[src/rtl/hwpe_stream_package.sv]
// hwpe_stream_package: shared flag structs and state encodings for hwpe_stream blocks.
package hwpe_stream_package;
    typedef struct packed {
        logic       empty;
        logic       full;
        logic [7:0] push_pointer;
        logic [7:0] pop_pointer;
    } flags_fifo_t;
    typedef struct packed {
        logic busy;
        logic last;
    } flags_downsizer_t;
    typedef enum logic {IDLE, HOLD} downsizer_state_e;
endpackage

[src/rtl/hwpe_stream_intf_stream.sv]
// hwpe_stream_intf_stream: valid/ready stream with byte strobes.
interface hwpe_stream_intf_stream #(
    parameter int unsigned DATA_WIDTH = 32
) ();
    logic                    valid;
    logic                    ready;
    logic [DATA_WIDTH-1:0]   data;
    logic [DATA_WIDTH/8-1:0] strb;
    modport source (output valid, output data, output strb, input ready);
    modport sink (input valid, input data, input strb, output ready);
endinterface

[src/rtl/hwpe_stream_downsizer_next_idx.sv]
// hwpe_stream_downsizer_next_idx: beat skip encoder for HWPE_STREAM_DOWNSIZER_STRB_SKIP_EN;
// first live beat of the pushed word, next live beat after idx of the held word.
module hwpe_stream_downsizer_next_idx #(
    parameter int unsigned RATIO = 4,
    parameter int unsigned IW    = $clog2(RATIO)
) (
    input  logic [RATIO-1:0] push_mask,
    input  logic [RATIO-1:0] hold_mask,
    input  logic [IW-1:0]    idx,
    output logic [IW-1:0]    first,
    output logic [IW-1:0]    next,
    output logic             last,
    output logic             any
);
    // Descending scan so the lowest qualifying beat wins.
    always_comb begin
        first = '0;
        next  = idx;
        last  = 1'b1;
        for (int i = int'(RATIO) - 1; i >= 0; i--) begin
            first = push_mask[i] ? IW'(i) : first;
            if (hold_mask[i] && i > int'(idx)) begin
                next = IW'(i);
                last = 1'b0;
            end
        end
    end
    assign any = |push_mask;
endmodule

[src/rtl/hwpe_stream_downsizer.sv]
// hwpe_stream_downsizer: splits wide stream words into narrow beats, LSB first.
// Define HWPE_STREAM_DOWNSIZER_STRB_SKIP_EN to skip beats whose strobes are all zero.
module hwpe_stream_downsizer
    import hwpe_stream_package::*;
#(
    parameter int unsigned DATA_WIDTH_IN  = 32,
    parameter int unsigned DATA_WIDTH_OUT = 8
) (
    input  logic                          clk_i,
    input  logic                          rst_i,
    input  logic                          clear_i,
    hwpe_stream_intf_stream.sink          push_i,
    hwpe_stream_intf_stream.source        pop_o,
    output flags_downsizer_t              flags_o
);
    localparam int unsigned RATIO = DATA_WIDTH_IN / DATA_WIDTH_OUT;
    localparam int unsigned IW    = $clog2(RATIO);
    localparam int unsigned SI    = DATA_WIDTH_IN / 8;
    localparam int unsigned SO    = DATA_WIDTH_OUT / 8;
    if (DATA_WIDTH_OUT % 8 != 0 || DATA_WIDTH_IN % DATA_WIDTH_OUT != 0 || RATIO < 2 || (RATIO & (RATIO - 1)) != 0) begin : g_bad_ratio
        $error("hwpe_stream_downsizer: DATA_WIDTH_IN/DATA_WIDTH_OUT must be a power of two >= 2");
    end
    downsizer_state_e    state_q, state_d;
    logic [IW-1:0]       idx_q, idx_d, first_idx, next_idx;
    logic [DATA_WIDTH_IN-1:0] word_q, word_d;
    logic [SI-1:0]       strb_q, strb_d;
    logic                last_beat, push_any, push_hs, pop_hs;
`ifdef HWPE_STREAM_DOWNSIZER_STRB_SKIP_EN
    logic [RATIO-1:0] push_mask, hold_mask;
    for (genvar b = 0; b < int'(RATIO); b++) begin : g_mask
        assign push_mask[b] = |push_i.strb[b*SO +: SO];
        assign hold_mask[b] = |strb_q[b*SO +: SO];
    end
    hwpe_stream_downsizer_next_idx #(.RATIO(RATIO), .IW(IW)) i_next_idx (
        .push_mask (push_mask),
        .hold_mask (hold_mask),
        .idx       (idx_q),
        .first     (first_idx),
        .next      (next_idx),
        .last      (last_beat),
        .any       (push_any)
    );
`else
    assign first_idx = '0;
    assign push_any  = 1'b1;
    assign next_idx  = idx_q + 1'b1;
    assign last_beat = idx_q == IW'(RATIO - 1);
`endif
    assign pop_hs       = pop_o.valid & pop_o.ready;
    assign push_i.ready = ~clear_i & (state_q == IDLE | (pop_hs & last_beat));
    assign push_hs      = push_i.valid & push_i.ready;
    assign pop_o.valid  = state_q == HOLD;
    assign pop_o.data   = word_q[idx_q*DATA_WIDTH_OUT +: DATA_WIDTH_OUT];
    assign pop_o.strb   = strb_q[idx_q*SO +: SO];
    assign flags_o.busy = state_q == HOLD;
    assign flags_o.last = state_q == HOLD & last_beat;
    always_comb begin
        state_d = state_q;
        idx_d   = idx_q;
        word_d  = word_q;
        strb_d  = strb_q;
        if (clear_i) begin
            state_d = IDLE;
            idx_d   = '0;
        end else if (push_hs) begin
            word_d  = push_i.data;
            strb_d  = push_i.strb;
            idx_d   = first_idx;
            state_d = push_any ? HOLD : IDLE;
        end else if (pop_hs) begin
            state_d = last_beat ? IDLE : HOLD;
            idx_d   = last_beat ? idx_q : next_idx;
        end
    end
    always_ff @(posedge clk_i or posedge rst_i) begin
        if (rst_i) begin
            state_q <= IDLE;
            idx_q   <= '0;
            word_q  <= '0;
            strb_q  <= '0;
        end else begin
            state_q <= state_d;
            idx_q   <= idx_d;
            word_q  <= word_d;
            strb_q  <= strb_d;
        end
    end
endmodule

[src/flat_wrapper.sv]
// flat-port wrapper written by rule: the top's interface ports become plain ports
module hwpe_stream_downsizer_flat import hwpe_stream_package::*;
#(
    parameter int unsigned DATA_WIDTH_IN  = 32,
    parameter int unsigned DATA_WIDTH_OUT = 8
)
  (clk_i, rst_i, clear_i, flags_o, push_i_valid, push_i_data, push_i_strb, push_i_ready, pop_o_valid, pop_o_data, pop_o_strb, pop_o_ready);
  hwpe_stream_intf_stream #(.DATA_WIDTH(32)) push_i_i ();
  hwpe_stream_intf_stream #(.DATA_WIDTH(8)) pop_o_i ();
  input  logic clk_i;
  input  logic rst_i;
  input  logic clear_i;
  output flags_downsizer_t flags_o;
  input wire logic [$bits(push_i_i.valid)-1:0] push_i_valid;
  input wire logic [$bits(push_i_i.data)-1:0] push_i_data;
  input wire logic [$bits(push_i_i.strb)-1:0] push_i_strb;
  output wire logic [$bits(push_i_i.ready)-1:0] push_i_ready;
  output wire logic [$bits(pop_o_i.valid)-1:0] pop_o_valid;
  output wire logic [$bits(pop_o_i.data)-1:0] pop_o_data;
  output wire logic [$bits(pop_o_i.strb)-1:0] pop_o_strb;
  input wire logic [$bits(pop_o_i.ready)-1:0] pop_o_ready;
  assign push_i_i.valid = push_i_valid;
  assign push_i_i.data = push_i_data;
  assign push_i_i.strb = push_i_strb;
  assign push_i_ready = push_i_i.ready;
  assign pop_o_valid = pop_o_i.valid;
  assign pop_o_data = pop_o_i.data;
  assign pop_o_strb = pop_o_i.strb;
  assign pop_o_i.ready = pop_o_ready;
  hwpe_stream_downsizer #(.DATA_WIDTH_IN(DATA_WIDTH_IN), .DATA_WIDTH_OUT(DATA_WIDTH_OUT)) u_core (.clk_i(clk_i), .rst_i(rst_i), .clear_i(clear_i), .push_i(push_i_i), .pop_o(pop_o_i), .flags_o(flags_o));
endmodule
[config.mk]
export PLATFORM = ihp-sg13g2
export DESIGN_NAME = hwpe_stream_downsizer_flat
export DESIGN_NICKNAME = d
export VERILOG_FILES = /design/src/rtl/hwpe_stream_package.sv /design/src/rtl/hwpe_stream_intf_stream.sv /design/src/rtl/hwpe_stream_downsizer_next_idx.sv /design/src/rtl/hwpe_stream_downsizer.sv /design/src/flat_wrapper.sv
export SDC_FILE = /design/constraint.sdc
export NUM_CORES = 1
export LEC_CHECK = 0
export BUFFER_PORTS_ARGS = -buffer_cell sg13g2_buf_4
export CAP_MARGIN = 10
export CORE_MARGIN = 25
export CORE_UTILIZATION = 35
export CTS_BUF_LIST = sg13g2_buf_4
export CTS_CLUSTER_DIAMETER = 120
export CTS_CLUSTER_SIZE = 5
export DETAILED_ROUTE_END_ITERATION = 8
export PLACE_DENSITY_LB_ADDON = 0.3
export SLEW_MARGIN = 0
export SYNTH_ARGS = -nofsm -noshare
export SYNTH_HDL_FRONTEND = slang
export SYNTH_SLANG_ARGS = --single-unit
[constraint.sdc]
create_clock -name clk_i -period 2.9 [get_ports clk_i]
set_clock_uncertainty 0.1 [all_clocks]
set_input_delay 0.145 -clock clk_i [delete_from_list [all_inputs] [get_ports clk_i]]
set_output_delay 0.145 -clock clk_i [all_outputs]
set_load 0.01 [all_outputs]
==> flow_summary.json, run 1 <==
{
  "required_ns": 2.65,
  "nets": 258,
  "multi_input_area_sq_um": 1170,
  "synth_xor_area_share_pct": 0.441,
  "hpwl_microns": 4990,
  "min_path_type": "input port to flop",
  "routed_wl_microns": 6500,
  "peakVddDrop_v": 0.00156,
  "port_buffers": 53,
  "highest_layer": "Metal4",
  "drv_fanout": 0,
  "worst_pin_slew_ns": 0.268,
  "crit_arrival_ns": 1.41,
  "max-slew-margin-rel_pct": 89.3,
  "synth.cell_area_sq_um": 3290,
  "diodes": 0,
  "status": "complete, no violations",
  "synth_area_per_cell_sq_um": 29.9,
  "critPathKind": "flop to primary output",
  "setup_tns_ns": 0,
  "seq_area_sq_um": 1910,
  "r2r_start": "u_core.idx_q[1]$_DFFE_PP0P_",
  "clk_latency_ns": 0.23,
  "cts_setup_buffers": 0,
  "crit_fanout": 6,
  "wire_per_inst_microns": 30.1,
  "holdBufCountCts": 3,
  "ys_ff_latch": 39,
  "synth_cells": 110,
  "grt_util_all_layers_pct": 4.16,
  "via_count": 1213,
  "setup_viol": 0,
  "min_to": "u_core.pop_o.valid$_DFFE_PP0P_",
  "synth_compound_area_share_pct": 1.60,
  "cts.sinks": 39,
  "rows": 25,
  "die_h_microns": 147,
  "final-max-slew-violation-count": 0,
  "power.leakage_uw": 0.321,
  "min-delay-start": "push_i_valid",
  "fillCellCount": 490,
  "drt_iter0_drc": 68,
  "wl_metal3_microns": 3120,
  "synthMuxAreaShare_pct": 30.8,
  "dr.pass1.iters": 4,
  "worstReg2RegEnd": "u_core.strb_q[0]$_DFFE_PP0P_",
  "drive_gt1_share_pct": 29.2,
  "wl_metal2_microns": 3350,
  "synth_top_area_share_pct": 58.0,
  "clockBufferDepth": 2,
  "fin_cells": 216,
  "grt_max_degree": 9,
  "synth.distinct_cells": 18,
  "cts_resized": 0,
  "die_x_microns": 147,
  "drv_cap": 0,
  "rrSetupSlack_ns": 1.33,
  "dr_wl_metal4_microns": 18,
  "yosysSeqAreaShare_pct": 58.0,
  "viasPerCell": 5.62,
  "nWellTaps": 0,
  "ios": 54,
  "fin_total_pwr_uw": 1320,
  "antenna_found_initial": 0,
  "remaining_drc_errors": 0,
  "start_util_pct": 36.1,
  "cts_tree": "built",
  "ant_nets": 0,
  "area_growth_pct": 42.4,
  "cts_root_buf": "buf_4",
  "period_share_pct": 57.0,
  "end_kind": "primary output",
  "grt_pass1_vias": 1300,
  "period_minus_slack_ns": 1.65,
  "hold_violations": 0,
  "yosys.area.top_type": "dfrbpq_1",
  "path_clk_slew_ns": 0.04,
  "synth_nets": 151,
  "grt_pass1_wl_microns": 9320,
  "max_freq_mhz": 605,
  "hold_path_depth": 3,
  "p_per_area_nw_per_um2": 282,
  "ys_warn_count": 1,
  "startpoint_type": "flop",
  "core-area_sq_um": 9120,
  "synthTopCellsByArea": "dfrbpq_1 (58%), mux2_1 (20%), mux4_1 (10%)",
  "synth-simple-area-share_pct": 2.65,
  "place_congestion": 0.547,
  "die-area_sq_um": 21600,
  "cts_max_level": 3,
  "rsz0062_at_grt": "false",
  "dpl.cell_count": 170,
  "cts_made_buffers": 9,
  "grt_overflow": 0,
  "synth_comb_area_leader": "multiplexers",
  "r2r_cells": 5
}
==> flip-flops by register name (all words and copies together), names as in the netlist <==
signal	flops
u_core.idx_q	2
u_core.word_q	32
u_core.pop_o.valid	1
u_core.strb_q	4
==> synthesized netlist by cell type <==
master and count:
a22oi_1 1, a21oi_1 3, xor2_1 1, buf_16 3
a21oi_2 1, mux4_1 9, buf_2 1, nor2_1 2
nand2b_1 3, mux2_1 37, buf_8 2, nor2b_1 1
nand2_1 2, dfrbpq_1 39, inv_1 1, buf_1 2
nand3_1 1, and3_1 1
==> cell usage in the layout (no fill, tap or decap) <==
master         Yosys  layout
dfrbpq_1          39      39
mux2_1            37      37
a22oi_1            1       1
nor2_1             2       2
nand2_1            2       2
xor2_1             1       1
nand3_1            1       1
a21oi_2            1       1
a21oi_1            3       3
buf_4              0      62
dlygate4sd3_1      0      36
nand2b_1           3       3
nor2b_1            1       1
and3_1             1       1
buf_1              2      15
inv_1              1       2
mux4_1             9       9
==> layout make-up <==
class                   instances  share of cell area (%)
flip-flops and latches         39                    40.8
multi-input cells              62                    24.9
inverters                       1                   0.116
repair buffers                104                    31.3
clock buffers                   9                    2.79
clock inverters                 1                   0.116
==> worst max-delay path by stage <==
stage,to,depth (start not counted),from,slack [ns]
after floorplan,u_core.idx_q[0]$_DFFE_PP0P_,1,rst_i,1.77
after global placement,u_core.strb_q[0]$_DFFE_PP0P_,5,u_core.idx_q[1]$_DFFE_PP0P_,1.43
after detailed placement,u_core.strb_q[3]$_DFFE_PP0P_,5,u_core.idx_q[1]$_DFFE_PP0P_,1.33
after CTS,pop_o_data[5],4,u_core.idx_q[0]$_DFFE_PP0P_,1.22
after global routing,pop_o_data[5],4,u_core.idx_q[0]$_DFFE_PP0P_,1.14
final,pop_o_data[5],4,u_core.idx_q[0]$_DFFE_PP0P_,1.25
==> power breakdown <==
| part | internal, uW | switching (uW) |
|---|---|---|
| registers | 838 | 30.2 |
| clock network | 115 | 117 |
| logic | 156 | 61.9 |
==> logic make-up after synthesis <==
family	after synthesis
AOI/OAI and AO/OA	5
xor gates and xnor gates	1
buffers and inverters	9
DFF	39
muxes	46
and+or+nand+nor	10
==> metrics by stage <==
step / hold slack, ns / cell area, sq um / util, % / worst slack [ns]
after floorplan: 0.0977 / 3290 / - / 1.77
after global placement: 0.194 / 3960 / 43.5 / 1.43
after detailed placement: 0.190 / 3960 / 43.5 / 1.33
after CTS: 0.000868 / 4150 / 45.5 / 1.22
after global routing: 0.000492 / 4690 / 51.4 / 1.14
final: 0.0107 / 4690 / 51.4 / 1.25
==> metal layers <==
metal	global-route usage, %	vias to the layer above
Metal3	7.44	8
Metal2	9.39	548
Metal5	0	-
Metal4	0	0
Metal1	-	657
==> worst max-delay path, cell delays in order, from the launching register on <==
cell      delay, ns
dfrbpq_1       0.24
buf_1          0.25
buf_1          0.30
mux4_1         0.31
buf_4          0.09
Note: power is estimated with default switching activity, not from simulation.
==> inputs of run 2 (changes only) <==
==> constraint.sdc (replaced) <==
create_clock -name clk_i -period 1.55 [get_ports clk_i]
set_clock_uncertainty 0.1 [all_clocks]
set_input_delay 0.0775 -clock clk_i [delete_from_list [all_inputs] [get_ports clk_i]]
set_output_delay 0.0775 -clock clk_i [all_outputs]
set_load 0.01 [all_outputs]
==> run 2 against run 1 <==
Net effect: register-to-register slack lost 1.1 ns; utilization grew 1.2 points; wire length grew 2.0%; final cell count grew 2.8%; power grew 88%; non-clock buffer count grew 6; via count grew 1.8%; sequential share of layout area shrank 0.93 points; clock power grew 84%; combinational power grew 94%; largest cell class unchanged; highest routed layer unchanged.
==> flow_summary.json, run 2 (synthesized netlist as in run 1, its figures left out) <==
{
  "status": "complete, no violations",
  "hold_violations": 0,
  "min_path_type": "input port to flop",
  "path_cells": "buf_1 > buf_2 > mux4_1 > buf_4",
  "fillCellCount": 484,
  "grt_util_all_layers_pct": 4.44,
  "cts_root_buf": "buf_4",
  "startpoint_type": "flop",
  "final-max-slew-violation-count": 0,
  "ant_nets": 0,
  "nets": 264,
  "cts_made_buffers": 9,
  "hpwl_microns": 5300,
  "r2r_cells": 4,
  "fin_total_pwr_uw": 2480,
  "final_cell_mix": "buf_4 (62), dlygate4sd3_1 (39), dfrbpq_1 (39)",
  "clockBufferDepth": 2,
  "drv_cap": 0,
  "power.leakage_uw": 0.316,
  "dpl.cell_count": 173,
  "path_clk_slew_ns": 0.04,
  "drv_fanout": 0,
  "drive_gt1_share_pct": 30.6,
  "critPathTopFamily": "buffers and inverters",
  "wire_per_inst_microns": 29.8,
  "grt_pass1_wl_microns": 10100,
  "reg.largest.list": "u_core.word_q (32), u_core.strb_q (4), u_core.idx_q (2)",
  "nWellTaps": 0,
  "setup_tns_ns": 0,
  "core-area_sq_um": 9120,
  "slowest_stage": "mux4_1",
  "critPathKind": "flop to primary output",
  "crit_fanout": 8,
  "hold_path_depth": 4,
  "port_buffers": 53,
  "place_congestion": 0.540,
  "period_share_pct": 91.6,
  "grt_overflow": 0,
  "cts.sinks": 39,
  "antenna_found_initial": 0,
  "top_register": "u_core.word_q",
  "p_per_area_nw_per_um2": 517,
  "via_count": 1235,
  "clk_latency_ns": 0.22,
  "path_buf_inv": 3,
  "die_h_microns": 147,
  "crit_arrival_ns": 1.24,
  "dr.pass1.iters": 4,
  "setup_viol": 0,
  "period_minus_slack_ns": 1.42,
  "drt_iter0_drc": 62,
  "max_freq_mhz": 704,
  "final_common_cell": "buf_4",
  "peakVddDrop_v": 0.00312,
  "diodes": 0,
  "end_kind": "primary output",
  "ios": 54,
  "die-area_sq_um": 21600,
  "rsz0062_at_grt": "false",
  "viasPerCell": 5.56,
  "worst_pin_slew_ns": 0.236,
  "routed_wl_microns": 6620,
  "fin_cells": 222,
  "required_ns": 1.37,
  "rows": 25,
  "largest_register_ffs": 32,
  "die_x_microns": 147,
  "start_util_pct": 36.1,
  "worst-path-stages": 4,
  "grt_max_degree": 9,
  "cts_max_level": 3,
  "grt_pass1_vias": 1449,
  "remaining_drc_errors": 0,
  "area_growth_pct": 45.7,
  "cts_tree": "built",
  "max-slew-margin-rel_pct": 90.6,
  "critPathMaxStageDelay_ns": 0.28
}
run 2: cell count changes in the layout (fill, tap and decap cells not counted), sizes merged:
cell,change
buf,+3
dlygate4sd3,+3
run 2: metal layers:
| metal | global-route usage (%) | routed length [microns] | share of wire (%) |
|---|---|---|---|
| Metal2 | 11.1 | 3500 | 53 |
| Metal5 | 0 | 0 | 0 |
| Metal3 | 7.12 | 3010 | 45 |
| Metal4 | 0 | 114 | 1.7 |
run 2: what timing repair did:
item | in CTS | in global routing
setup buffers | 0 | 0
gates resized for setup | 1 | 0
endpoints found under the setup margin | 5 | 0
endpoints found under the hold margin | 39 | 0
hold buffers | 39 | 0
run 2: tightest hold or removal path: stages:
cell and delay, ns:
buf_4 0.06, xor2_1 0.06, a22oi_1 0.07, nor2_1 0.04
run 2: through the flow:
stage / instance area, sq um / hold WS (ns) / utilization, % / worst slack, ns
final: 4800 / 0.0320 / 52.6 / 0.130
after floorplan: 3290 / 0.0302 / - / 0.486
after global placement: 4020 / 0.123 / 44.1 / 0.236
after global routing: 4800 / 0.0346 / 52.6 / 0.0370
after CTS: 4800 / 0.0239 / 52.6 / 0.102
after detailed placement: 4020 / 0.133 / 44.1 / 0.215
run 2: power breakdown:
group          switching, uW  total, uW  internal, uW
logic                    120        423           303
clock network            212        426           214
registers               61.6       1630          1570
total                    393       2480          2090
run 2: area by class of cell:
class	count	area (sq um)	area share, %
Sequential cell	39	1910	39.8
Timing Repair Buffer	110	1570	32.8
Multi-Input combinational cell	62	1170	24.4
Clock buffer	9	131	2.72
Clock inverter	1	5.44	0.114
Inverter	1	5.44	0.114
run 2: final timing paths:
path	startpoint	endpoint	slack, ns
min in group asynchronous	rst_i	u_core.word_q[20]$_DFFE_PP0P_	0.08
max in group asynchronous	rst_i	u_core.word_q[22]$_DFFE_PP0P_	0.79
hold reg to reg	u_core.word_q[11]$_DFFE_PP0P_	u_core.word_q[11]$_DFFE_PP0P_	0.22
hold / removal	pop_o_ready	u_core.idx_q[0]$_DFFE_PP0P_	0.03
setup reg to reg	u_core.idx_q[0]$_DFFE_PP0P_	u_core.word_q[17]$_DFFE_PP0P_	0.27
setup / recovery	u_core.idx_q[0]$_DFFE_PP0P_	pop_o_data[3]	0.13
==> inputs of run 3 (changes only) <==
--- a/config.mk
+++ b/config.mk
@@ -7,6 +7,7 @@
 export LEC_CHECK = 0
 export BUFFER_PORTS_ARGS = -buffer_cell sg13g2_buf_4
 export CAP_MARGIN = 10
+export CORE_ASPECT_RATIO = 1.1
 export CORE_MARGIN = 25
 export CORE_UTILIZATION = 35
 export CTS_BUF_LIST = sg13g2_buf_4
==> run 3 against run 2 <==
Net effect: critical path depth stayed put; largest cell class unchanged; register-to-register slack hardly changed; critical endpoint unchanged; combinational power hardly changed; fmax is 1.9% lower; utilization is 0.28 points higher; sequential power hardly changed; flip-flop and latch count stayed put.
==> flow_summary.json, run 3 (synthesized netlist as in run 1, its figures left out) <==
{
  "status": "complete, no violations",
  "path_buf_inv": 3,
  "drive_gt1_share_pct": 30.5,
  "globalRoutemetal4Util_pct": 0,
  "p_clk_share_pct": 17.5,
  "hpwl_microns": 5230,
  "diodes": 0,
  "ios": 54,
  "cts_setup_buffers": 0,
  "rows": 26,
  "peakVddDrop_v": 0.00359,
  "antenna_found_initial": 0,
  "largest_register_ffs": 32,
  "required_ns": 1.37,
  "gr-usage-metal3_pct": 7.66,
  "setup_viol": 0,
  "final-max-slew-violation-count": 0,
  "fin_total_pwr_uw": 2490,
  "wire_per_inst_microns": 30.6,
  "p_comb_share_pct": 16.9,
  "critPathKind": "flop to primary output",
  "remaining_drc_errors": 0,
  "cts_tree": "built",
  "grt_pass1_vias": 1415,
  "hold_violations": 0,
  "routed_wl_microns": 6720,
  "drt_iter0_drc": 36,
  "port_buffers": 53,
  "internal_power_uw": 2080,
  "pwr-share-seq_pct": 65.6,
  "crit_fanout": 8,
  "clk_latency_ns": 0.22,
  "critPathTopFamily": "buffers and inverters",
  "dr.pass1.iters": 4,
  "max_freq_mhz": 691,
  "crit_arrival_ns": 1.27,
  "start_util_pct": 36.5,
  "reg.largest.list": "u_core.word_q (32), u_core.strb_q (4), u_core.idx_q (2)",
  "setup_tns_ns": 0,
  "startpoint_type": "flop",
  "finalWorstSetupSlack_ns": 0.102,
  "clockBufferDepth": 2,
  "cts_root_buf": "buf_4",
  "grt_busiest_layer": "Metal2",
  "area_growth_pct": 44.8,
  "grt_max_degree": 9,
  "die_x_microns": 142,
  "cts.sinks": 39,
  "core-area_sq_um": 9010,
  "top_register": "u_core.word_q",
  "use_metal2_pct": 10.2,
  "end_kind": "primary output",
  "slowest_stage": "mux4_1",
  "max-slew-margin-rel_pct": 90.2,
  "cts_made_buffers": 9,
  "critPathMaxStageDelay_ns": 0.29,
  "via_count": 1253,
  "die-area_sq_um": 21600,
  "grt_overflow": 0,
  "swShare_pct": 16.2,
  "rsz0062_at_grt": "false",
  "die_h_microns": 152,
  "final_cell_mix": "buf_4 (63), dlygate4sd3_1 (40), dfrbpq_1 (39)",
  "nWellTaps": 0,
  "ant_nets": 0,
  "path_clk_slew_ns": 0.04,
  "path_cells": "buf_1 > buf_2 > mux4_1 > buf_4",
  "place_congestion": 0.559,
  "grt_pass1_wl_microns": 10100,
  "place_ws_ns": 0.268,
  "cts_max_level": 3,
  "final_common_cell": "buf_4",
  "drv_fanout": 0,
  "viasPerCell": 5.70,
  "nets": 262,
  "drv_cap": 0,
  "fillCellCount": 458,
  "grt_util_all_layers_pct": 4.42,
  "period_minus_slack_ns": 1.45,
  "p_per_area_nw_per_um2": 522,
  "worst_pin_slew_ns": 0.246,
  "period_share_pct": 93.4,
  "power.leakage_uw": 0.313,
  "p_sw_uw": 403,
  "min_path_type": "input port to asynchronous set/reset pin"
}
[run 3: cell type report]
cell class / instances / area (sq um) / share of cell area, %
clock buffer: 9 / 131 / 2.74
clock inverter: 1 / 5.44 / 0.114
inverter: 1 / 5.44 / 0.114
multi-input combinational: 62 / 1170 / 24.5
sequential: 39 / 1910 / 40.1
timing repair buffer: 108 / 1540 / 32.4
[run 3: worst paths after layout]
kind,cells after the start,slack [ns],end,startpoint
max,4,0.10,pop_o_data[3],u_core.idx_q[0]$_DFFE_PP0P_
min in group clk_i,1,0.22,u_core.word_q[27]$_DFFE_PP0P_,u_core.word_q[27]$_DFFE_PP0P_
min,2,0.07,u_core.word_q[28]$_DFFE_PP0P_,rst_i
min reg2reg,1,0.22,u_core.word_q[27]$_DFFE_PP0P_,u_core.word_q[27]$_DFFE_PP0P_
max in group asynchronous,4,0.85,u_core.word_q[9]$_DFFE_PP0P_,rst_i
max reg2reg,4,0.28,u_core.word_q[26]$_DFFE_PP0P_,u_core.idx_q[0]$_DFFE_PP0P_
[run 3: power by group through the flow]
stage	clock, uW	combinational (uW)	sequential, uW
final	436	420	1630
after global routing	491	454	1650
after CTS	450	426	1630
after detailed placement	0	360	1650
after global placement	0	353	1640
after floorplan	0	220	1620
[run 3: through the flow]
| step | cell area [sq um] | utilization, % | cells | hold slack, ns |
|---|---|---|---|---|
| finish | 4760 | 52.9 | 220 | 0.0658 |
| CTS | 4750 | 52.7 | 219 | 0.00147 |
| detailed placement | 3980 | 44.1 | 170 | 0.130 |
| floorplan | 3290 | - | 110 | 0.0302 |
| global route | 4760 | 52.9 | 220 | 0.0672 |
| global placement | 3980 | 44.1 | 170 | 0.121 |
[run 3: repair_timing]
item	4_1_cts	5_1_grt
resized for setup	0	0
hold buffers	39	1
hold endpoints to repair	39	1
[run 3: per-layer routing]
metal | routed length (microns) | vias up
Metal3 | 3190 | 8
Metal2 | 3500 | 578
Metal5 | 0 | -
Metal4 | 29 | 0
Metal1 | - | 667
